The PDK used here is ASAP7 with modified .lib files: the timing, capacitance and power values were changed, while the .lef, .gds and wire RC files are unchanged. All results below are for the modified .lib, and differ from what the original PDK gives.

--- src/rtl/apb_master_initiator_pkg.sv ---
// Shared APB definitions: request/response bundles, response-status constants and read-data rule.
package apb_master_initiator_pkg;

  localparam int APB_ADDR_W = 32;
  localparam int APB_DATA_W = 32;

  typedef struct packed {
    logic [APB_ADDR_W-1:0] paddr;
    logic                  penable;
    logic                  psel;
    logic                  pwrite;
    logic [APB_DATA_W-1:0] pwdata;
  } t_apb_request;

  typedef struct packed {
    logic [APB_DATA_W-1:0] prdata;
    logic                  pready;
    logic                  perr;
  } t_apb_response;

  typedef struct packed {
    logic [APB_DATA_W-1:0] rdata;
    logic                  err;
    logic                  timeout;
  } t_resp;

  localparam logic [APB_DATA_W-1:0] APB_RDATA_NONE = '0;
  localparam logic                  APB_ERR_SET    = 1'b1;
  localparam logic                  APB_TIMEOUT_SET = 1'b1;

  // Read data is only forwarded for reads that the target did not flag as failed.
  function automatic logic [APB_DATA_W-1:0] apb_read_data(input logic write, input t_apb_response rsp);
    return (!write && !rsp.perr) ? rsp.prdata : APB_RDATA_NONE;
  endfunction

endpackage

--- src/rtl/apb_master_initiator.sv ---
// Single-target APB initiator: valid/ready request in, SETUP/ACCESS on APB, one-cycle response pulse out.
// Response arrives one cycle after pready (or after TIMEOUT_CYCLES waited ACCESS cycles); no response backpressure.
module apb_master_initiator
  import apb_master_initiator_pkg::*;
#(
  parameter int TIMEOUT_CYCLES = 256,
  parameter int TIMEOUT_WIDTH  = 16
) (
  input  logic        clk,
  input  logic        clk__enable,
  input  logic        reset_n,
  input  logic        req_valid,
  input  logic        req_write,
  input  logic [31:0] req_address,
  input  logic [31:0] req_wdata,
  output logic        req_ready,
  output logic        resp_valid,
  output logic [31:0] resp_rdata,
  output logic        resp_err,
  output logic        resp_timeout,
  output logic [31:0] apb_request__paddr,
  output logic        apb_request__penable,
  output logic        apb_request__psel,
  output logic        apb_request__pwrite,
  output logic [31:0] apb_request__pwdata,
  input  logic [31:0] apb_response__prdata,
  input  logic        apb_response__pready,
  input  logic        apb_response__perr
);

  typedef enum logic [1:0] {
    ST_IDLE,
    ST_SETUP,
    ST_ACCESS
  } t_state;

  localparam bit                       TIMEOUT_EN = (TIMEOUT_CYCLES != 0);
  localparam logic [TIMEOUT_WIDTH-1:0] CNT_LAST   = TIMEOUT_WIDTH'(TIMEOUT_CYCLES - 1);
  localparam logic [TIMEOUT_WIDTH-1:0] CNT_ONE    = TIMEOUT_WIDTH'(1);

  t_state                   state_q, state_d;
  t_apb_request             apb_q, apb_d;
  t_resp                    resp_q, resp_d;
  logic                     resp_valid_q, resp_valid_d;
  logic [TIMEOUT_WIDTH-1:0] cnt_q, cnt_d;
  t_apb_response            apb_rsp;

  assign apb_rsp.prdata = apb_response__prdata;
  assign apb_rsp.pready = apb_response__pready;
  assign apb_rsp.perr   = apb_response__perr;

  always_comb begin
    state_d      = state_q;
    apb_d        = apb_q;
    cnt_d        = cnt_q;
    resp_valid_d = 1'b0;
    resp_d       = '0;

    case (state_q)
      ST_IDLE: begin
        if (req_valid) begin
          apb_d.paddr   = req_address;
          apb_d.pwrite  = req_write;
          apb_d.pwdata  = req_wdata;
          apb_d.psel    = 1'b1;
          apb_d.penable = 1'b0;
          state_d       = ST_SETUP;
        end
      end

      ST_SETUP: begin
        apb_d.penable = 1'b1;
        cnt_d         = '0;
        state_d       = ST_ACCESS;
      end

      ST_ACCESS: begin
        // pready is checked first so a completion on the expiry cycle is not reported as a timeout.
        if (apb_rsp.pready) begin
          apb_d.psel     = 1'b0;
          apb_d.penable  = 1'b0;
          resp_valid_d   = 1'b1;
          resp_d.rdata   = apb_read_data(apb_q.pwrite, apb_rsp);
          resp_d.err     = apb_rsp.perr;
          resp_d.timeout = 1'b0;
          state_d        = ST_IDLE;
        end else if (TIMEOUT_EN && (cnt_q == CNT_LAST)) begin
          apb_d.psel     = 1'b0;
          apb_d.penable  = 1'b0;
          resp_valid_d   = 1'b1;
          resp_d.rdata   = APB_RDATA_NONE;
          resp_d.err     = APB_ERR_SET;
          resp_d.timeout = APB_TIMEOUT_SET;
          state_d        = ST_IDLE;
        end else begin
          cnt_d = cnt_q + CNT_ONE;
        end
      end

      default: begin
        state_d = ST_IDLE;
      end
    endcase
  end

  always_ff @(posedge clk or negedge reset_n) begin
    if (!reset_n) begin
      state_q      <= ST_IDLE;
      apb_q        <= '0;
      resp_q       <= '0;
      resp_valid_q <= 1'b0;
      cnt_q        <= '0;
    end else if (clk__enable) begin
      state_q      <= state_d;
      apb_q        <= apb_d;
      resp_q       <= resp_d;
      resp_valid_q <= resp_valid_d;
      cnt_q        <= cnt_d;
    end
  end

  assign req_ready            = (state_q == ST_IDLE);
  assign resp_valid           = resp_valid_q;
  assign resp_rdata           = resp_q.rdata;
  assign resp_err             = resp_q.err;
  assign resp_timeout         = resp_q.timeout;
  assign apb_request__paddr   = apb_q.paddr;
  assign apb_request__penable = apb_q.penable;
  assign apb_request__psel    = apb_q.psel;
  assign apb_request__pwrite  = apb_q.pwrite;
  assign apb_request__pwdata  = apb_q.pwdata;

endmodule

--- config.mk ---
export PLATFORM = asap7
export DESIGN_NAME = apb_master_initiator
export DESIGN_NICKNAME = d
export VERILOG_FILES = /design/src/rtl/apb_master_initiator_pkg.sv /design/src/rtl/apb_master_initiator.sv
export SDC_FILE = /design/constraint.sdc
export NUM_CORES = 1
export LEC_CHECK = 0
export BC_NLDM_LIB_FILES = /design/modified/asap7sc7p5t_AO_RVT_FF_nldm_211120.lib /design/modified/asap7sc7p5t_INVBUF_RVT_FF_nldm_220122.lib /design/modified/asap7sc7p5t_OA_RVT_FF_nldm_211120.lib /design/modified/asap7sc7p5t_SIMPLE_RVT_FF_nldm_211120.lib /design/modified/asap7sc7p5t_SEQ_RVT_FF_nldm_220123.lib
export BUFFER_PORTS_ARGS = -buffer_cell BUFx2_ASAP7_75t_R
export CORE_MARGIN = 1
export CORE_UTILIZATION = 29
export CORNER = BC
export CTS_CLUSTER_DIAMETER = 5
export CTS_CLUSTER_SIZE = 14
export DETAILED_ROUTE_END_ITERATION = 12
export SYNTH_ARGS = -nofsm -noshare
export SYNTH_HDL_FRONTEND = slang
export SYNTH_SLANG_ARGS = --single-unit
export TNS_END_PERCENT = 5
--- constraint.sdc ---
# times in ps, capacitances in fF
create_clock -name clk -period 191 [get_ports clk]
set_input_delay 19.1 -clock clk [delete_from_list [all_inputs] [get_ports clk]]
set_output_delay 19.1 -clock clk [all_outputs]
set_load 5 [all_outputs]
--- asap7_excerpts/config.mk ---
# Excerpt of asap7/config.mk
# The design's config.mk overrides what is set with ?=.
export DONT_USE_CELLS          = *x1p*_ASAP7* *xp*_ASAP7*
export DONT_USE_CELLS          += SDF* ICG*
export PLACE_DENSITY ?= 0.60
export MIN_ROUTING_LAYER       ?= M2
export MIN_CLK_ROUTING_LAYER   ?= M4
export MAX_ROUTING_LAYER       ?= M7
--- asap7_excerpts/tech.lef ---
# Excerpt of asap7/lef/asap7_tech_1x_201209.lef
LAYER M1
  TYPE ROUTING ;
  DIRECTION VERTICAL ;
  PITCH 0.036 ;
  WIDTH 0.018 ;
END M1
LAYER M2
  TYPE ROUTING ;
  DIRECTION HORIZONTAL ;
  WIDTH 0.018 ;
  PITCH 0.045 0.036 ;
END M2
LAYER M3
  TYPE ROUTING ;
  DIRECTION VERTICAL ;
  PITCH 0.036 ;
  WIDTH 0.018 ;
END M3
LAYER M4
  TYPE ROUTING ;
  DIRECTION HORIZONTAL ;
  PITCH 0.048 ;
  WIDTH 0.024 ;
END M4
LAYER M5
  TYPE ROUTING ;
  DIRECTION VERTICAL ;
  PITCH 0.048 ;
  WIDTH 0.024 ;
END M5
LAYER M6
  TYPE ROUTING ;
  DIRECTION HORIZONTAL ;
  PITCH 0.064 ;
  WIDTH 0.032 ;
END M6
LAYER M7
  TYPE ROUTING ;
  DIRECTION VERTICAL ;
  PITCH 0.064 ;
  WIDTH 0.032 ;
  TYPE ROUTING ;
  DIRECTION VERTICAL ;
END M7
# Excerpt of asap7/lef/asap7sc7p5t_28_R_1x_220121a.lef
SITE asap7sc7p5t
  CLASS CORE ;
  SIZE 0.054 BY 0.270 ;
END asap7sc7p5t
--- asap7_excerpts/setRC.tcl ---
# Excerpt of asap7/setRC.tcl
# Resistance in kohm and capacitance in fF, per um of wire. Final timing uses extracted values instead.
set_layer_rc -layer M2 -resistance 4.62311E-02 -capacitance 1.84542E-01
set_layer_rc -layer M3 -resistance 3.63251E-02 -capacitance 1.53955E-01
set_layer_rc -layer M4 -resistance 2.03083E-02 -capacitance 1.89434E-01
set_layer_rc -layer M5 -resistance 1.93005E-02 -capacitance 1.71593E-01
set_layer_rc -layer M6 -resistance 1.18619E-02 -capacitance 1.76146E-01
set_layer_rc -layer M7 -resistance 1.25311E-02 -capacitance 1.47030E-01
set_wire_rc -signal -resistance 3.23151E-02 -capacitance 1.73323E-01
set_wire_rc -clock -resistance 5.13971E-02 -capacitance 1.44549E-01
--- asap7_excerpts/modified/cells.lib ---
/* Modified .lib (not the original ASAP7 values) */
/* An excerpt, not the whole library; the values are the modified ones that the flow read. It holds,
   for a selection of cell families, the type with the most instances after synthesis (run 1). Some
   cells of the worst setup path after layout (run 1) are included. Delay tables are given for some
   arcs of that path, cut to the rows and columns near its slews and loads. Of an arc's conditions,
   only those that set its delay on the path are kept. The other tables are samples, cut to their
   first index points. Units and nominal conditions, the same in each file, are given once. Other
   cells, attributes and tables are omitted. */
/* /design/modified/asap7sc7p5t_AO_RVT_FF_nldm_211120.lib (modified) */
library (asap7sc7p5t_AO_RVT_FF_nldm_211120) {
  delay_model : table_lookup;
  capacitive_load_unit (1,ff);
  leakage_power_unit : "1pW";
  time_unit : "1ps";
  voltage_unit : "1V";
  nom_voltage : 0.77;
  lu_table_template (delay_template_7x7_x1) {
    variable_1 : input_net_transition;
    variable_2 : total_output_net_capacitance;
  }
  power_lut_template (power_template_7x7_x1) {
    variable_1 : input_transition_time;
    variable_2 : total_output_net_capacitance;
  }
  cell (AO21x1_ASAP7_75t_R) {
    area : 0.08748;
    leakage_power () {
      value : 130.404;
    }
    pin (Y) {
      direction : output;
      function : "(A1 * A2) + (B)";
      internal_power () {
        related_pin : "B";
        when : "(!A1 * !A2)";
        rise_power (power_template_7x7_x1) {
          index_1 ("5, 10, 20");
          index_2 ("0.72, 1.44");
          values ( \
            "0.151967, 0.159116", \
            "0.14467, 0.150553", \
            "0.140398, 0.14573" \
          );
        }
      }
    }
    pin (A1) {
      direction : input;
      capacitance : 0.489806;
    }
    pin (A2) {
      direction : input;
      capacitance : 0.500997;
    }
    pin (B) {
      direction : input;
      capacitance : 0.501226;
    }
  }
  cell (AO21x2_ASAP7_75t_R) {
    area : 0.10206;
    pin (Y) {
      direction : output;
      function : "(A1 * A2) + (B)";
      timing () {
        related_pin : "B";
        timing_sense : positive_unate;
        timing_type : combinational;
        when : "(!A1 * A2)";
        cell_fall (delay_template_7x7_x1) {
          index_1 ("10, 20");
          index_2 ("2.88, 5.76");
          values ( \
            "23.1055, 27.4788", \
            "25.4716, 29.8353" \
          );
        }
      }
    }
    pin (A1) {
      direction : input;
      capacitance : 0.489512;
    }
    pin (A2) {
      direction : input;
      capacitance : 0.502091;
    }
    pin (B) {
      direction : input;
      capacitance : 0.502291;
    }
  }
  cell (AO32x1_ASAP7_75t_R) {
    area : 0.11664;
    pin (Y) {
      direction : output;
      function : "(A1 * A2 * A3) + (B1 * B2)";
      timing () {
        related_pin : "A3";
        timing_sense : positive_unate;
        timing_type : combinational;
        when : "(A1 * A2 * B1 * !B2)";
        cell_fall (delay_template_7x7_x1) {
          index_1 ("10, 20, 40");
          index_2 ("0.72, 1.44");
          values ( \
            "24.3649, 26.9893", \
            "26.9191, 29.5442", \
            "31.3476, 33.9871" \
          );
        }
      }
    }
    pin (A1) {
      direction : input;
      capacitance : 0.439187;
    }
    pin (A2) {
      direction : input;
      capacitance : 0.371092;
    }
    pin (A3) {
      direction : input;
      capacitance : 0.408784;
    }
    pin (B1) {
      direction : input;
      capacitance : 0.383868;
    }
    pin (B2) {
      direction : input;
      capacitance : 0.35004;
    }
  }
}
/* /design/modified/asap7sc7p5t_INVBUF_RVT_FF_nldm_220122.lib (modified) */
library (asap7sc7p5t_INVBUF_RVT_FF_nldm_211120) {
  lu_table_template (delay_template_7x7_x1) {
    variable_1 : input_net_transition;
    variable_2 : total_output_net_capacitance;
  }
  cell (BUFx2_ASAP7_75t_R) {
    area : 0.0729;
    leakage_power () {
      value : 112.202;
    }
    pin (Y) {
      direction : output;
      function : "A";
      timing () {
        related_pin : "A";
        timing_sense : positive_unate;
        timing_type : combinational;
        cell_rise (delay_template_7x7_x1) {
          index_1 ("5, 10, 20");
          index_2 ("1.44, 2.88, 5.76");
          values ( \
            "11.4214, 13.4798, 17.1297", \
            "12.7938, 14.8469, 18.4991", \
            "15.2259, 17.2662, 20.9091" \
          );
        }
      }
    }
    pin (A) {
      direction : input;
      capacitance : 0.582812;
    }
  }
  cell (INVx1_ASAP7_75t_R) {
    area : 0.04374;
    leakage_power () {
      value : 36.5301;
    }
    pin (Y) {
      direction : output;
      function : "!A";
      timing () {
        related_pin : "A";
        timing_sense : negative_unate;
        timing_type : combinational;
        cell_rise (delay_template_7x7_x1) {
          index_1 ("5, 10");
          index_2 ("0.72, 1.44");
          values ( \
            "3.80956, 5.2581", \
            "4.89367, 6.49158" \
          );
        }
      }
    }
    pin (A) {
      direction : input;
      capacitance : 0.690553;
    }
  }
}
/* /design/modified/asap7sc7p5t_OA_RVT_FF_nldm_211120.lib (modified) */
library (asap7sc7p5t_OA_RVT_FF_nldm_211120) {
  lu_table_template (delay_template_7x7_x1) {
    variable_1 : input_net_transition;
    variable_2 : total_output_net_capacitance;
  }
  cell (OAI21x1_ASAP7_75t_R) {
    area : 0.11664;
    leakage_power () {
      value : 130.952;
    }
    pin (Y) {
      direction : output;
      function : "(!A1 * !A2) + (!B)";
      timing () {
        related_pin : "A1";
        timing_sense : negative_unate;
        timing_type : combinational;
        cell_rise (delay_template_7x7_x1) {
          index_1 ("5, 10");
          index_2 ("0.72, 1.44, 2.88");
          values ( \
            "7.85282, 9.82624, 13.6444", \
            "9.40341, 11.3459, 15.1757" \
          );
        }
      }
    }
    pin (A1) {
      direction : input;
      capacitance : 1.06572;
    }
    pin (A2) {
      direction : input;
      capacitance : 0.927871;
    }
    pin (B) {
      direction : input;
      capacitance : 1.18585;
    }
  }
}
/* /design/modified/asap7sc7p5t_SIMPLE_RVT_FF_nldm_211120.lib (modified) */
library (asap7sc7p5t_SIMPLE_RVT_FF_nldm_250407) {
  lu_table_template (delay_template_7x7) {
    variable_1 : input_net_transition;
    variable_2 : total_output_net_capacitance;
  }
  power_lut_template (power_template_7x7) {
    variable_1 : input_transition_time;
    variable_2 : total_output_net_capacitance;
  }
  cell (AND2x2_ASAP7_75t_R) {
    area : 0.08748;
    cell_leakage_power : 107.84;
    leakage_power () {
      value : 107.84;
    }
    pin (Y) {
      direction : output;
      function : "(A * B)";
      timing () {
        related_pin : "A";
        timing_sense : positive_unate;
        timing_type : combinational;
        cell_rise (delay_template_7x7) {
          index_1 ("5, 10, 20");
          index_2 ("1.44, 2.88, 5.76");
          values ( \
            "10.8483, 12.7058, 15.9101", \
            "11.5723, 13.4281, 16.6282", \
            "12.8646, 14.7302, 17.9397" \
          );
        }
      }
      internal_power () {
        related_pin : "B";
        rise_power (power_template_7x7) {
          index_1 ("5, 10, 20");
          index_2 ("1.44, 2.88");
          values ( \
            "0.848887, 0.877234", \
            "0.836051, 0.860829", \
            "0.819897, 0.835223" \
          );
        }
      }
    }
    pin (A) {
      direction : input;
      capacitance : 0.650356;
    }
    pin (B) {
      direction : input;
      capacitance : 0.663563;
    }
  }
  cell (NAND2x1_ASAP7_75t_R) {
    area : 0.08748;
    cell_leakage_power : 119.027;
    leakage_power () {
      value : 119.027;
    }
    pin (Y) {
      direction : output;
      function : "(!A) + (!B)";
      timing () {
        related_pin : "A";
        timing_sense : negative_unate;
        timing_type : combinational;
        cell_rise (delay_template_7x7) {
          index_1 ("5, 10, 20");
          index_2 ("0.72, 1.44, 2.88");
          values ( \
            "6.20395, 7.80576, 10.9194", \
            "7.51518, 9.12656, 12.2614", \
            "9.83544, 11.7527, 15.0112" \
          );
        }
      }
    }
    pin (A) {
      direction : input;
      capacitance : 0.895553;
    }
    pin (B) {
      direction : input;
      capacitance : 0.896856;
    }
  }
  cell (NOR2x2_ASAP7_75t_R) {
    area : 0.1458;
    cell_leakage_power : 199.094;
    leakage_power () {
      value : 199.094;
    }
    pin (Y) {
      direction : output;
      function : "(!A * !B)";
      timing () {
        related_pin : "A";
        timing_sense : negative_unate;
        timing_type : combinational;
        cell_rise (delay_template_7x7) {
          index_1 ("5, 10, 20");
          index_2 ("1.44, 2.88, 5.76");
          values ( \
            "7.23948, 9.28337, 13.2743", \
            "8.51339, 10.6284, 14.6436", \
            "10.1584, 12.6883, 17.1443" \
          );
        }
      }
    }
    pin (A) {
      direction : input;
      capacitance : 2.00289;
    }
    pin (B) {
      direction : input;
      capacitance : 2.11525;
    }
  }
  cell (OR2x2_ASAP7_75t_R) {
    area : 0.08748;
    cell_leakage_power : 130.295;
    leakage_power () {
      value : 130.295;
    }
    pin (Y) {
      direction : output;
      function : "(A) + (B)";
      timing () {
        related_pin : "A";
        timing_sense : positive_unate;
        timing_type : combinational;
        cell_fall (delay_template_7x7) {
          index_1 ("20, 40, 80");
          index_2 ("1.44, 2.88");
          values ( \
            "21.0431, 23.622", \
            "24.6549, 27.3197", \
            "29.8602, 32.6683" \
          );
        }
      }
    }
    pin (A) {
      direction : input;
      capacitance : 0.465036;
    }
    pin (B) {
      direction : input;
      capacitance : 0.463354;
    }
  }
  cell (OR4x1_ASAP7_75t_R) {
    area : 0.10206;
    pin (Y) {
      direction : output;
      function : "(A) + (B) + (C) + (D)";
      timing () {
        related_pin : "D";
        timing_sense : positive_unate;
        timing_type : combinational;
        cell_fall (delay_template_7x7) {
          index_1 ("10, 20, 40");
          index_2 ("1.44, 2.88, 5.76");
          values ( \
            "30.6054, 35.5425, 43.8615", \
            "32.1952, 37.1321, 45.436", \
            "34.7549, 39.763, 48.1378" \
          );
        }
      }
    }
    pin (A) {
      direction : input;
      capacitance : 0.532113;
    }
    pin (B) {
      direction : input;
      capacitance : 0.497052;
    }
    pin (C) {
      direction : input;
      capacitance : 0.495991;
    }
    pin (D) {
      direction : input;
      capacitance : 0.510659;
    }
  }
  cell (OR5x2_ASAP7_75t_R) {
    area : 0.13122;
    pin (Y) {
      direction : output;
      function : "(A) + (B) + (C) + (D) + (E)";
      timing () {
        related_pin : "D";
        timing_sense : positive_unate;
        timing_type : combinational;
        cell_fall (delay_template_7x7) {
          index_1 ("10, 20, 40");
          index_2 ("2.88, 5.76, 11.52");
          values ( \
            "44.9423, 50.9493, 60.6527", \
            "46.6679, 52.6795, 62.3839", \
            "49.7357, 55.7458, 65.4548" \
          );
        }
      }
    }
    pin (A) {
      direction : input;
      capacitance : 0.459483;
    }
    pin (B) {
      direction : input;
      capacitance : 0.42326;
    }
    pin (C) {
      direction : input;
      capacitance : 0.421649;
    }
    pin (D) {
      direction : input;
      capacitance : 0.421548;
    }
    pin (E) {
      direction : input;
      capacitance : 0.455546;
    }
  }
  cell (TIEHIx1_ASAP7_75t_R) {
    area : 0.04374;
    cell_leakage_power : 1.38375;
    leakage_power () {
      value : 1.38375;
    }
    pin (H) {
      direction : output;
      function : "1";
    }
  }
  cell (XNOR2x2_ASAP7_75t_R) {
    area : 0.16038;
    cell_leakage_power : 217.655;
    leakage_power () {
      value : 217.655;
    }
    pin (Y) {
      direction : output;
      function : "(A * B) + (!A * !B)";
      timing () {
        related_pin : "A";
        timing_sense : non_unate;
        timing_type : combinational;
        cell_rise (delay_template_7x7) {
          index_1 ("5, 10");
          index_2 ("1.44, 2.88");
          values ( \
            "16.5882, 18.4022", \
            "17.5126, 19.3308" \
          );
        }
      }
    }
    pin (A) {
      direction : input;
      capacitance : 1.11471;
    }
    pin (B) {
      direction : input;
      capacitance : 1.04477;
    }
  }
}
/* /design/modified/asap7sc7p5t_SEQ_RVT_FF_nldm_220123.lib (modified) */
library (asap7sc7p5t_SEQ_RVT_FF_nldm_220123) {
  lu_table_template (delay_template_7x7) {
    variable_1 : input_net_transition;
    variable_2 : total_output_net_capacitance;
  }
  power_lut_template (passive_power_template_7x1) {
    variable_1 : input_transition_time;
  }
  cell (DFFASRHQNx1_ASAP7_75t_R) {
    area : 0.37908;
    leakage_power () {
      value : 268.846;
    }
    pin (QN) {
      direction : output;
      function : "IQN";
      timing () {
        related_pin : "CLK";
        timing_sense : non_unate;
        timing_type : rising_edge;
        cell_fall (delay_template_7x7) {
          index_1 ("5, 10, 20");
          index_2 ("0.72, 1.44, 2.88");
          values ( \
            "23.7396, 26.2865, 30.3918", \
            "24.7355, 27.2856, 31.3914", \
            "26.5569, 29.103, 33.2144" \
          );
        }
      }
    }
    pin (CLK) {
      direction : input;
      capacitance : 0.412585;
      internal_power () {
        when : "(!D * !RESETN * !SETN * !QN)";
        rise_power (passive_power_template_7x1) {
          index_1 ("5, 10, 20");
          values ( \
            "0.30774, 0.303287, 0.298974" \
          );
        }
      }
    }
    pin (D) {
      direction : input;
      capacitance : 0.511212;
    }
    pin (RESETN) {
      direction : input;
      capacitance : 0.658385;
    }
    pin (SETN) {
      direction : input;
      capacitance : 0.954857;
    }
    ff (IQN,IQNN) {
      clear : "!SETN";
      clocked_on : "CLK";
      next_state : "!D";
      preset : "!RESETN";
    }
  }
}
# results with the modified .lib
---- Yosys cells after proc, flatten, opt, wreduce, memory -nomap -nowiden ----
Cells that the tools add are included.
operators by class
  equality and inequality tests ........... 7
  magnitude comparators ................... 0
  reductions and logical operators ........ 12
  divide/modulo/power cells ............... 0
  bitwise logic cells ..................... 0
  add/sub/neg operators ................... 1
  multiplexer cells ....................... 17
  shift-type cells ........................ 0
  $mul .................................... 0
operator list
  cell                                             count
  two-way mux 34 bit                               2
  two-way mux 35 bit                               1
  two-way mux 16 bit                               2
  two-way mux 32 bit                               1
  one-hot mux 16 bit (2 select lines)              1
  adder 16 x 1 -> 16 bit (second input constant)   1
  == test 16 x 8 -> 1 bit (second input constant)  1
  AND reduction 4 bit                              3
  two-way mux 2 bit                                4
  != test 2 bit (second input constant)            3
  one-hot mux 2 bit (3 select lines)               1
  AND reduction 3 bit                              2
  nonzero test 2 bit                               2
  two-way mux 1 bit                                3
  != test 3 bit (second input constant)            1
  one-hot mux 1 bit (3 select lines)               1
  nonzero test 3 bit                               1
  == test 2 x 1 -> 1 bit (second input constant)   1
  == test 2 bit (second input constant)            1
  zero test 1 bit                                  2
  zero test 2 bit                                  1
  one-hot mux 1 bit (2 select lines)               1
  logical AND 1 bit                                1
storage, ports and cells
  output and inout port bits .............. 103
  logic and storage cells ................. 48
  register bits ........................... 120
  input port bits ......................... 103
  bits in read-only memories .............. 0
  memory bits (writable) .................. 0
  memories ................................ 0
  latch bits .............................. 0

---- Longest topological paths before layout ----
Gate-level depths: netlist (run 1).
  word-level depth ........................ 5
  gate-level depth with buffers ........... 10
  mapped depth without buffers ............ 5

---- Least setup slack after synthesis (run 1) ----
OpenSTA, ideal clock, no wires.
  kind .................................... register -> register
  from .................................... reg state_q[1]
  to ...................................... reg cnt_q[5]
  stages on the path, launching flop included .. 10
  required time ........................... 181.6 ps
  buffers on the path ..................... 4
  period minus slack after synthesis ...... 193.4 ps
  setup time .............................. 9.4 ps
  arrival ................................. 184.0 ps
  setup slack ............................. -2.4 ps
  cells stage by stage .................... DFFASRHQNx1 > INVx1 > OR3x4 > BUFx3 > AO32x1 > BUFx3 > BUFx6f > OAI21x1 > OA211x2 > BUFx3
on the way
  word-level cells in the longest chain between the ends .. 3
  elaborated cells between the ends (all ways) .. 7
  those cells by class .................... eq/ne (4); mux (1); reduce/logical (2)
ends and longest elaborated chain
  what                                                           line                         RTL
  start: declaration                                             apb_master_initiator.sv:41   t_state state_q, state_d;
  start signal: assignment                                       apb_master_initiator.sv:114  state_q <= state_d;
  == test 2 bit or == test 2 x 1 -> 1 bit (tied branches)        apb_master_initiator.sv:59   case (state_q)
  != test 2 bit (no line) or nonzero test 2 bit (tied branches)  n/a
  AND reduction 4 bit (no line)                                  n/a
  end signal: assignment                                         apb_master_initiator.sv:118  cnt_q <= cnt_d;
  end: declaration                                               apb_master_initiator.sv:45   logic [TIMEOUT_WIDTH-1:0] cnt_q, cnt_d;
Parallel ways exist; a longest one is shown, timed or not.
A chain may end at the register's enable or synchronous reset.

---- Worst setup path in the final report (run 1) ----
  from .................................... reg cnt_q[3]
  to ...................................... reg cnt_q[10]
on the way
  word-level cells in the longest chain between the ends .. 4
  elaborated cells between the ends (all ways) .. 7
  those cells by class .................... add/sub (1); eq/ne (2); mux (3); reduce/logical (1)
ends and longest elaborated chain
  what                                 line                        RTL
  adder 16 x 1 -> 16 bit               apb_master_initiator.sv:96  cnt_d = cnt_q + CNT_ONE;
  two-way mux 16 bit                   apb_master_initiator.sv:87  end else if (TIMEOUT_EN && (cnt_q == CNT_LAST)) begin
  two-way mux 16 bit                   apb_master_initiator.sv:79  if (apb_rsp.pready) begin
  one-hot mux 16 bit (2 select lines)  apb_master_initiator.sv:59
Parallel ways exist; a longest one is shown, timed or not. The select of a mux whose other input is x is not followed.

---- Cells and area after synthesis (run 1), for the excerpt's cell types ----
cells by type
  cell type                      count  area (um2)
  DFFASRHQNx1                    120    45.490
  INVx1                          114    4.986
  AO21x1                         72     6.299
  AND2x2                         70     6.124
  BUFx2                          25     1.822
  OAI21x1                        7      0.816
  AO32x1                         4      0.467
  OR2x2                          4      0.350
  OR4x1                          3      0.306
  NAND2x1                        3      0.262
  XNOR2x2                        2      0.321
  NOR2x2                         1      0.146
  OR5x2                          1      0.131
  AO21x2                         1      0.102
  TIEHIx1                        1      0.044
  types not in the excerpt (20)  84     10.221
  total                          512    77.886

---- Slew, load and delay along the final worst setup path (run 1) ----
With extracted wires. A load is pins plus wire; the timer also models wire resistance, so a delay can differ from the table's value at that load.
start of the path
  kind .................................... register -> register
  launch clock arrival .................... 54.2 ps
arc by arc
  cell type    arc        edge in and out  wire delay to the input (ps)  input slew (ps)  fanout  load capacitance (fF)  cell delay (ps)  arrival at the output (ps)
  DFFASRHQNx1  CLK to QN  rise to fall     0.0                           10.3             3       2.35                   29.8             84.1
  OR5x2        D to Y     fall to fall     0.1                           16.0             4       4.21                   48.6             132.8
  OR2x2        A to Y     fall to fall     0.3                           23.3             3       2.41                   23.3             156.5
  AO21x2       B to Y     fall to fall     0.1                           11.3             4       2.97                   23.5             180.0
  OR4x1        D to Y     fall to fall     0.2                           12.8             2       1.45                   31.0             211.2
  AO32x1       A3 to Y    fall to fall     0.1                           14.7             1       0.67                   25.3             236.7
end of the path
  arrival ................................. 236.8 ps
  required time ........................... 241.0 ps
  setup slack ............................. 4.2 ps

# results with the modified .lib
==> run_results.csv, run 1 <==
group,metric,value,unit
status,status,"finished clean",
cells_and_area,antennaDiodeCount,0,
pwr,p_leak,81.0,nW
synth,synth.distinct_cells,35,
worst_hold_path,hold_start,"apb_response__pready",
worst_setup_path,reg2reg_slack,4,ps
timing,max_freq,5350,MHz
clocking,cts.clk_slew.worst_paths,10,ps
floorplan,io_pins,206,
routing,drtIter0Drc,128,
synth,synthCells,512,
synth,ys_seq_area_share,58.4,%
worst_setup_path,end_kind,"flip-flop",
clocking,cts_inserted_buffers,17,
worst_setup_path,worstSetupPathType,"flip-flop to flip-flop",
floorplan,start_util,29.4,%
floorplan,die_w,18.4,um
timing,finalCritPeriodShare,97.8,%
cells_and_area,area_delta_synth_final,58.7,%
grt,grt_pass1_wl,3.11,mm
worst_setup_path,worstPathRequired,241,ps
synth,synth.avg_cell_area,0.152,sq um
clocking,cts.sinks,120,
place,hpwl,1.30,mm
run,max-cap-violations,0,
worst_hold_path,hold_path_end,"apb_request__psel",
pwr,ir_worst_vdd,11200,uV
place,gp_congestion,0.541,
routing,vias_per_cell,5.66,
worst_hold_path,hold_path_depth,4,
timing,rsz0062_at_grt,"no",
worst_hold_path,hold_class,"primary input to flip-flop",
worst_setup_path,cp-start-kind,"flip-flop",
timing,hold_violations,0,
grt,first_global_vias,6450,
worst_setup_path,reg2regPathDepth,5,
routing,via_count,6817,
routing,ant_nets,0,
worst_setup_path,worstReg2RegEnd,"cnt_q[10]",
worst_setup_path,arrival,237,ps
timing,final_max_slew_viol_count,0,
grt,grt_use_total,7.00,%
clocking,post_cts_resized,0,
timing,setup_viol_count_final,0,
routing,drc_errors,0,
clocking,ctsHtreeMaxLevel,4,
place,portBuffers,205,
synth,syn_area,77.9,sq um
floorplan,dieArea,338,sq um
cells_and_area,layout.nets,1174,
floorplan,die_y,18.4,um
timing,tns,0,ps
floorplan,rows,60,
timing,worst_pin_slew,166,ps
synth,synth_warnings,1,
worst_setup_path,crit_fanout,4,
clocking,postCtsSetupBuffers,0,
clocking,clock_latency,55,ps
clocking,cts_root_buf,"BUFx4",
grt,grt_max_degree,93,
clocking,cts_buffer_depth,2,
clocking,cts_tree,"done",
timing,min_period,187,ps
routing,firstDrtPassIters,2,
cells_and_area,fin_cells,1204,
synth,synth_seq_cells,120,
synth,ys_async_sr_fraction,100,%
timing,maxSlewHeadroom,48.1,%
synth,synth_ff_type,"DFFASRHQNx1",
routing,drt_wl_total,2.00,mm
pwr,power_density,30000,nW/um^2
timing,finClkSkew,4.26,ps
worst_setup_path,crit-reg2reg-launch,"cnt_q[3]",
grt,gr-total-overflow,0,
floorplan,core,265,sq um
routing,detail_route.wl_per_cell,1.66,um
place,dp.cells,940,
cells_and_area,drive_above_1_share,53.4,%
-- metal layers --
| layer | vias to the layer above | wire [um] | track usage, % |
|---|---|---|---|
| M7 | - | 0 | 0 |
| M2 | 3657 | 730 | 14.9 |
| M6 | 0 | 0 | 0 |
| M4 | 138 | 168 | 2.64 |
| M1 | 2627 | - | - |
| M5 | 0 | 121 | 3.24 |
| M3 | 395 | 980 | 13.7 |
-- cell usage in the layout (no fill, tap or decap), types with 2 or more instances in the layout --
cell type    netlist  layout
OR3x4              2       2
DFFASRHQNx1      120     120
AND4x1             3       3
OR2x4              2       2
BUFx12             0       2
AOI211x1           7       7
AO32x1             4       4
INVx4              0       4
OR2x2              4       4
OR3x1              3       3
BUFx24             0       3
INVx2              1       2
AO22x1            32      32
BUFx2             25     437
OA21x2             2       2
AO21x1            72      72
AOI21x1            2       2
OR5x1              2       2
TIEHIx1            1     120
OAI21x1            7       7
INVx5              0       2
NAND2x1            3       3
AND2x2            70      70
AND5x1             2       2
OR4x1              3       3
BUFx6f             2       3
BUFx10             0      16
BUFx3              6      14
AND3x1             7       7
OA211x2            6       6
INVx1            114     114
XNOR2x2            2       2
-- power by group --
part	internal (mW)	leakage (nW)	switching, mW	total [mW]
Clock	0.929	7.37	0.416	1.35
Combinational	0.619	55.3	0.717	1.34
Sequential	0.950	18.3	0.0746	1.02
-- how the worst max path moves through the flow --
| stage | end | cells past startpoint | start | slack [ps] |
|---|---|---|---|---|
| after global routing | cnt_q[10] | 5 | cnt_q[3] | 1 |
| after CTS | cnt_q[10] | 5 | cnt_q[3] | 6 |
| final | cnt_q[10] | 5 | cnt_q[3] | 4 |
| after detailed placement | cnt_q[10] | 5 | cnt_q[3] | 8 |
| after floorplan | cnt_q[10] | 6 | cnt_q[3] | -0.1 |
| after global placement | cnt_q[10] | 5 | cnt_q[3] | 10 |
-- worst max-delay path, cell delays in order (launching register included) --
cell and delay [ps]:
DFFASRHQNx1 30, OR5x2 49, OR2x2 23, AO21x2 23
OR4x1 31, AO32x1 25
-- flip-flops by register name, indices dropped and copies added, names as in the netlist --
signal,count
resp_timeout,1
state_q,2
apb_request__penable,1
resp_valid,1
apb_request__paddr,32
apb_request__pwdata,32
resp_err,1
apb_request__psel,1
apb_request__pwrite,1
cnt_q,16
resp_rdata,32
-- repair_timing --
action	4_1_cts	5_1_grt
hold endpoints to repair	164	19
setup endpoints to repair	0	0
hold buffers	195	37
-- through the flow --
step	utilization (%)	hold WS (ps)	setup slack (ps)	total power, mW	area [sq um]
after floorplan	-	8.11	-0.145	1.88	83.1
after global placement	37.9	26.9	9.91	2.27	101
after detailed placement	37.9	26.4	7.65	2.27	101
after CTS	45.6	-11.6	6.20	3.71	121
after global routing	46.6	0.0892	1.10	3.82	124
final	46.6	0.334	4.17	3.71	124
-- cell usage after synthesis, types with 2 or more instances --
master	n	area, sq um
DFFASRHQNx1	120	45.5
INVx1	114	4.99
AO21x1	72	6.30
AND2x2	70	6.12
AO22x1	32	4.20
BUFx2	25	1.82
AND3x1	7	0.612
AOI211x1	7	1.22
OAI21x1	7	0.816
BUFx3	6	0.525
OA211x2	6	0.700
AO32x1	4	0.467
OR2x2	4	0.350
AND4x1	3	0.306
NAND2x1	3	0.262
OR3x1	3	0.262
OR4x1	3	0.306
AND5x1	2	0.233
AOI21x1	2	0.233
BUFx6f	2	0.292
OA21x2	2	0.204
OR2x4	2	0.233
OR3x4	2	0.262
OR5x1	2	0.233
XNOR2x2	2	0.321
-- cells by family after synthesis --
kind of cell / after synthesis / share of synthesized area (%)
other cells: 1 / 0.0562
flops: 120 / 58.4
compound gates: 135 / 18.7
buf+inv: 148 / 9.87
simple gates: 106 / 12.6
xor+xnor: 2 / 0.412
-- cell type report --
cell class	instances	area, sq um
Inverter	115	5.04
Tie cell	120	5.25
Fill cell	1312	141
Clock buffer	23	5.32
Timing Repair Buffer	454	33.5
Multi-Input combinational cell	243	24.7
Tap cell	120	3.50
Sequential cell	120	45.5
Clock inverter	9	0.802
No activity file was read; power rests on OpenSTA's default activity.
==> run 2, diff against run 1 <==
--- a/config.mk
+++ b/config.mk
@@ -5,6 +5,7 @@
 export SDC_FILE = /design/constraint.sdc
 export NUM_CORES = 1
 export LEC_CHECK = 0
+export ABC_CLOCK_PERIOD_IN_PS = 195
 export BC_NLDM_LIB_FILES = /design/modified/asap7sc7p5t_AO_RVT_FF_nldm_211120.lib /design/modified/asap7sc7p5t_INVBUF_RVT_FF_nldm_220122.lib /design/modified/asap7sc7p5t_OA_RVT_FF_nldm_211120.lib /design/modified/asap7sc7p5t_SIMPLE_RVT_FF_nldm_211120.lib /design/modified/asap7sc7p5t_SEQ_RVT_FF_nldm_220123.lib
 export BUFFER_PORTS_ARGS = -buffer_cell BUFx2_ASAP7_75t_R
 export CORE_MARGIN = 1
==> constraint.sdc (replaced) <==
# times in ps, capacitances in fF
create_clock -name clk -period 195 [get_ports clk]
set_input_delay 19.5 -clock clk [delete_from_list [all_inputs] [get_ports clk]]
set_output_delay 19.5 -clock clk [all_outputs]
set_load 5 [all_outputs]
# results with the modified .lib
==> run 2 against run 1 <==
  * Via count down 0.41%
  * Routed wire length down 0.90%
  * Clock power down 6%
  * Register-to-register slack about the same
  * Flip-flop and latch count unchanged
  * Largest cell class unchanged
  * Sequential share of layout area up 0.56 points
==> run_results.csv, run 2 (synthesis gave the netlist of run 1 again) <==
group,metric,value,unit
clocking,ctsHtreeMaxLevel,4,
worst_setup_path,crit_fanout,6,
cells_and_area,final_util,45.9,%
timing,hold-worst-slack,1.53,ps
place,postPlaceCellArea,100,sq um
floorplan,dieArea,338,sq um
routing,ant_nets,0,
floorplan,die_y,18.4,um
worst_setup_path,worstSetupPathType,"flip-flop to flip-flop",
cells_and_area,fin_cells,1182,
floorplan,die_w,18.4,um
clocking,cts.clk_slew.worst_paths,10,ps
cells_and_area,layout.nets,1152,
run,max-cap-violations,0,
timing,setup_slack,4.51,ps
floorplan,start_util,29.4,%
routing,wl_m3,959,um
routing,drc_errors,0,
clocking,cts_buffer_depth,2,
place,dp.cells,937,
pwr,ir_worst_vdd,9730,uV
timing,tns,0,ps
cells_and_area,register_area,45.5,sq um
worst_setup_path,end_kind,"flip-flop",
routing,vias_per_cell,5.74,
timing,max_freq,5250,MHz
floorplan,rows,60,
timing,min_period,190,ps
timing,hold_violations,0,
routing,drtIter0Drc,157,
cells_and_area,mostFrequentLayoutCells,"BUFx2 (418), DFFASRHQNx1 (120), TIEHIx1 (120), INVx1 (114), AO21x1 (72)",
clocking,cts.sinks,120,
routing,drt_wl_total,1.98,mm
grt,grt_pass1_wl,3.11,mm
timing,final_max_slew_viol_count,0,
grt,first_global_vias,6385,
routing,via_count,6789,
clocking,cts_tree,"done",
worst_setup_path,crit-reg2reg-launch,"cnt_q[2]",
grt,grt_max_degree,62,
pwr,p_leak,78.6,nW
clocking,cts_root_buf,"BUFx4",
place,gp_congestion,0.522,
timing,worst_pin_slew,88.4,ps
cells_and_area,drive_above_1_share,52.4,%
cells_and_area,fin_area,122,sq um
cells_and_area,final_common_cell,"BUFx2",
grt,grt_use_total,7.09,%
clocking,clock_latency,54,ps
timing,finClkSkew,3.57,ps
status,status,"finished clean",
routing,firstDrtPassIters,2,
timing,finalCritPeriodShare,97.7,%
timing,setup_viol_count_final,0,
timing,maxSlewHeadroom,72.4,%
cells_and_area,multi_input_area,24.7,sq um
cells_and_area,area_delta_synth_final,56.3,%
place,hpwl,1.33,mm
timing,rsz0062_at_grt,"no",
place,preCtsSetupSlack,7.44,ps
pwr,total_power,3.57,mW
place,portBuffers,205,
worst_setup_path,worstPathRequired,243,ps
routing,wl_m4,171,um
cells_and_area,antennaDiodeCount,0,
worst_setup_path,reg2reg_slack,5,ps
cells_and_area,nFillCells,1285,
worst_setup_path,arrival,239,ps
worst_setup_path,cp-start-kind,"flip-flop",
floorplan,io_pins,206,
worst_setup_path,worstReg2RegEnd,"cnt_q[10]",
clocking,post_cts_resized,0,
routing,detail_route.wl_per_cell,1.68,um
clocking,cts_inserted_buffers,17,
routing,wl_m2,734,um
clocking,postCtsSetupBuffers,0,
pwr,power_density,29400,nW/um^2
floorplan,core,265,sq um
worst_hold_path,hold_class,"primary input to asynchronous set/reset pin",
grt,gr-total-overflow,0,
worst_setup_path,reg2regPathDepth,5,
[run 2: critical path, stage by stage (launching register included)]
cell and delay [ps]:
DFFASRHQNx1 30, OR5x2 51, OR2x2 24, AO21x2 23, OR4x1 31, AO32x1 25
[run 2: routing by layer]
| layer | share of wire [%] | track usage [%] |
|---|---|---|
| M6 | 0 | 0 |
| M5 | 6.0 | 2.90 |
| M4 | 8.6 | 2.43 |
| M3 | 48 | 13.9 |
| M7 | 0 | 0 |
| M2 | 37 | 15.7 |
[run 2: worst max-delay path by stage]
stage	cells after the start	to	start	slack (ps)
after floorplan	9	cnt_q[5]	state_q[1]	2
after global placement	5	cnt_q[10]	cnt_q[3]	9
after detailed placement	5	cnt_q[10]	cnt_q[3]	7
after CTS	5	cnt_q[10]	cnt_q[3]	4
after global routing	5	cnt_q[10]	cnt_q[2]	0.8
final	5	cnt_q[10]	cnt_q[2]	5
[run 2: power breakdown]
part	leakage (nW)	switching, mW	internal [mW]
Combinational	53.2	0.699	0.598
Sequential	18.3	0.0757	0.930
Clock	7.08	0.383	0.889
Total	78.6	1.16	2.42
[run 2: final cells by class]
cell class / instances / share of cell area, %
Clock buffer: 24 / 4.35
Inverter: 115 / 4.14
Sequential cell: 120 / 37.4
Clock inverter: 8 / 0.515
Tap cell: 120 / 2.87
Multi-Input combinational cell: 243 / 20.3
Timing Repair Buffer: 432 / 26.2
Tie cell: 120 / 4.31
[run 2: what timing repair did]
action,in CTS,in global routing
endpoints found under the setup margin,0,1
hold buffers,195,18
endpoints found under the hold margin,125,14
==> run 3, diff against run 2 <==
--- a/config.mk
+++ b/config.mk
@@ -11,6 +11,7 @@
 export CORE_MARGIN = 1
 export CORE_UTILIZATION = 29
 export CORNER = BC
+export CTS_BUF_LIST = BUFx16f_ASAP7_75t_R
 export CTS_CLUSTER_DIAMETER = 5
 export CTS_CLUSTER_SIZE = 14
 export DETAILED_ROUTE_END_ITERATION = 12
# results with the modified .lib
==> run 3 against run 2 <==
  * Non-clock buffer count shrank 161
  * Register-to-register slack about the same
  * Critical path depth stayed put
  * Combinational power fell by 6%
  * Critical path type unchanged
  * First-iteration DRC count fell by 7.6%
  * Worst setup slack got worse by 0.76 ps
  * Count of clock-buffer cells in the layout down 5
  * Design area shrank 8.8%
  * Largest cell class unchanged
  * Critical endpoint unchanged
  * Global-route usage decreased by 0.49 points
  * Sequential share of layout area up 3.6 points
  * Clock power up 16%
  * Core utilization down 4.0 points
==> run_results.csv, run 3 (synthesis gave the netlist of run 1 again) <==
group,metric,value,unit
timing,min_period,191,ps
timing,finalCritPeriodShare,98.1,%
cells_and_area,final_util,41.9,%
worst_setup_path,critPathTopFamily,"simple AND/OR/NAND/NOR gates",
clocking,ctsHtreeMaxLevel,4,
cells_and_area,antennaDiodeCount,0,
routing,via_count,6016,
worst_setup_path,worstPathRequired,229,ps
place,portBuffers,205,
cells_and_area,area_delta_synth_final,42.6,%
floorplan,core,265,sq um
routing,drtIter0Drc,145,
timing,finClkSkew,4.59,ps
pwr,switching_share,32.4,%
routing,wl_m2,733,um
place,hpwl,1.33,mm
worst_setup_path,cp-start-kind,"flip-flop",
timing,worst_pin_slew,90.9,ps
routing,detail_route.wl_per_cell,1.81,um
clocking,cts_tree,"done",
clocking,clock_latency,41,ps
pwr,power_density,33300,nW/um^2
floorplan,die_y,18.4,um
timing,tns,0,ps
worst_setup_path,arrival,225,ps
worst_setup_path,crit_path_cell_trace,"OR5x2 > OR2x2 > AO21x2 > OR4x1 > AO32x1",
worst_setup_path,reg2reg_slack,4,ps
cells_and_area,mostFrequentLayoutCells,"BUFx2 (256), DFFASRHQNx1 (120), TIEHIx1 (120), INVx1 (116), AO21x1 (72)",
routing,drt_wl_total,1.85,mm
worst_hold_path,hold_path_depth,3,
floorplan,start_util,29.4,%
worst_hold_path,hold_path_end,"apb_request__paddr[4]",
timing,hold_violations,0,
routing,vias_per_cell,5.89,
floorplan,io_pins,206,
status,status,"finished clean",
pwr,total_power,3.70,mW
pwr,p_comb_share,32.9,%
grt,grt_pass1_wl,2.86,mm
floorplan,dieArea,338,sq um
worst_setup_path,cp_num_buf_inv,0,
place,preCtsSetupSlack,7.44,ps
routing,firstDrtPassIters,3,
worst_setup_path,critical_path_depth,5,
routing,wl_m3,839,um
floorplan,die_w,18.4,um
worst_hold_path,hold_class,"primary input to flip-flop",
grt,grt_use_total,6.60,%
cells_and_area,drive_above_1_share,43.7,%
clocking,post_cts_resized,0,
routing,wl_m4,143,um
pwr,power_frac_seq,27.3,%
pwr,p_leak,70.8,nW
grt,grt_max_degree,62,
routing,highest_layer,"M5",
clocking,cts_inserted_buffers,17,
clocking,cts.sinks,120,
clocking,cts.clk_slew.worst_paths,8,ps
timing,rsz0062_at_grt,"no",
worst_setup_path,crit_fanout,6,
timing,hold-worst-slack,2.79,ps
routing,drc_errors,0,
pwr,switchingPower,1.20,mW
worst_setup_path,worstReg2RegEnd,"cnt_q[10]",
worst_setup_path,crit-reg2reg-launch,"cnt_q[2]",
worst_hold_path,hold_start,"req_address[4]",
pwr,ir_worst_vdd,11900,uV
worst_setup_path,slowest_stage,"OR5x2",
clocking,cts_root_buf,"BUFx16f",
cells_and_area,layout.nets,991,
floorplan,rows,60,
worst_setup_path,end_kind,"flip-flop",
routing,ant_nets,0,
timing,setup_slack,3.75,ps
clocking,cts_buffer_depth,2,
worst_setup_path,reg2regPathDepth,5,
cells_and_area,final_common_cell,"BUFx2",
timing,max_freq,5230,MHz
pwr,pwr-share-clk,39.9,%
grt,first_global_vias,5607,
timing,final_max_slew_viol_count,0,
worst_setup_path,worstSetupPathType,"flip-flop to flip-flop",
pwr,p_int,2.50,mW
grt,gr-total-overflow,0,
place,gp_congestion,0.522,
run,max-cap-violations,0,
timing,maxSlewHeadroom,71.6,%
timing,setup_viol_count_final,0,
worst_setup_path,slowest_delay,50,ps
run 3: cell count changes in the layout (fill, tap and decap cells not counted), moves of 2 or more:
cell	change
BUFx10	-16
BUFx24	-2
INVx1	+2
BUFx8	-2
INVx2	+3
BUFx12	-3
BUFx16f	+19
BUFx2	-162
run 3: layer usage:
layer	vias up	track usage, %
M6	0	0
M1	2261	-
M2	3267	14.8
M4	141	2.15
M7	-	0
M3	347	12.3
M5	0	3.38
run 3: worst max-delay path by stage:
stage / start / slack (ps) / end
finish: cnt_q[2] / 4 / cnt_q[10]
global route: cnt_q[2] / 0.2 / cnt_q[10]
CTS: cnt_q[3] / 4 / cnt_q[10]
detailed placement: cnt_q[3] / 7 / cnt_q[10]
global placement: cnt_q[3] / 9 / cnt_q[10]
floorplan: state_q[1] / 2 / cnt_q[5]
run 3: power groups by stage:
stage,registers (mW),clock network (mW),logic (mW)
floorplan,1.01,0,0.824
global placement,1.02,0,1.20
detailed placement,1.02,0,1.20
CTS,1.01,1.49,1.22
global route,1.02,1.52,1.27
finish,1.01,1.47,1.22
run 3: repair_timing:
item,4_1_cts,5_1_grt
endpoints found under the hold margin,50,7
hold buffers,44,7
endpoints found under the setup margin,0,2
setup buffers,0,1
run 3: area by class of cell:
| cell class | instances | area (sq um) |
|---|---|---|
| Fill cell | 1323 | 154 |
| Sequential cell | 120 | 45.5 |
| Multi-Input combinational cell | 243 | 24.7 |
| Timing Repair Buffer | 271 | 20.1 |
| Clock buffer | 19 | 6.09 |
| Tie cell | 120 | 5.25 |
| Inverter | 115 | 5.04 |
| Tap cell | 120 | 3.50 |
| Clock inverter | 13 | 0.889 |
run 3: worst reg2reg max path, stage by stage (launching register included):
cell	delay, ps
DFFASRHQNx1	30
OR5x2	50
OR2x2	25
AO21x2	24
OR4x1	31
AO32x1	26
run 3: through the flow:
step / area (sq um) / std cells
2_1_floorplan: 83.1 / 631
3_3_place_gp: 100 / 937
3_5_place_dp: 100 / 937
4_1_cts: 110 / 1013
5_1_grt: 111 / 1021
6_report: 111 / 1021
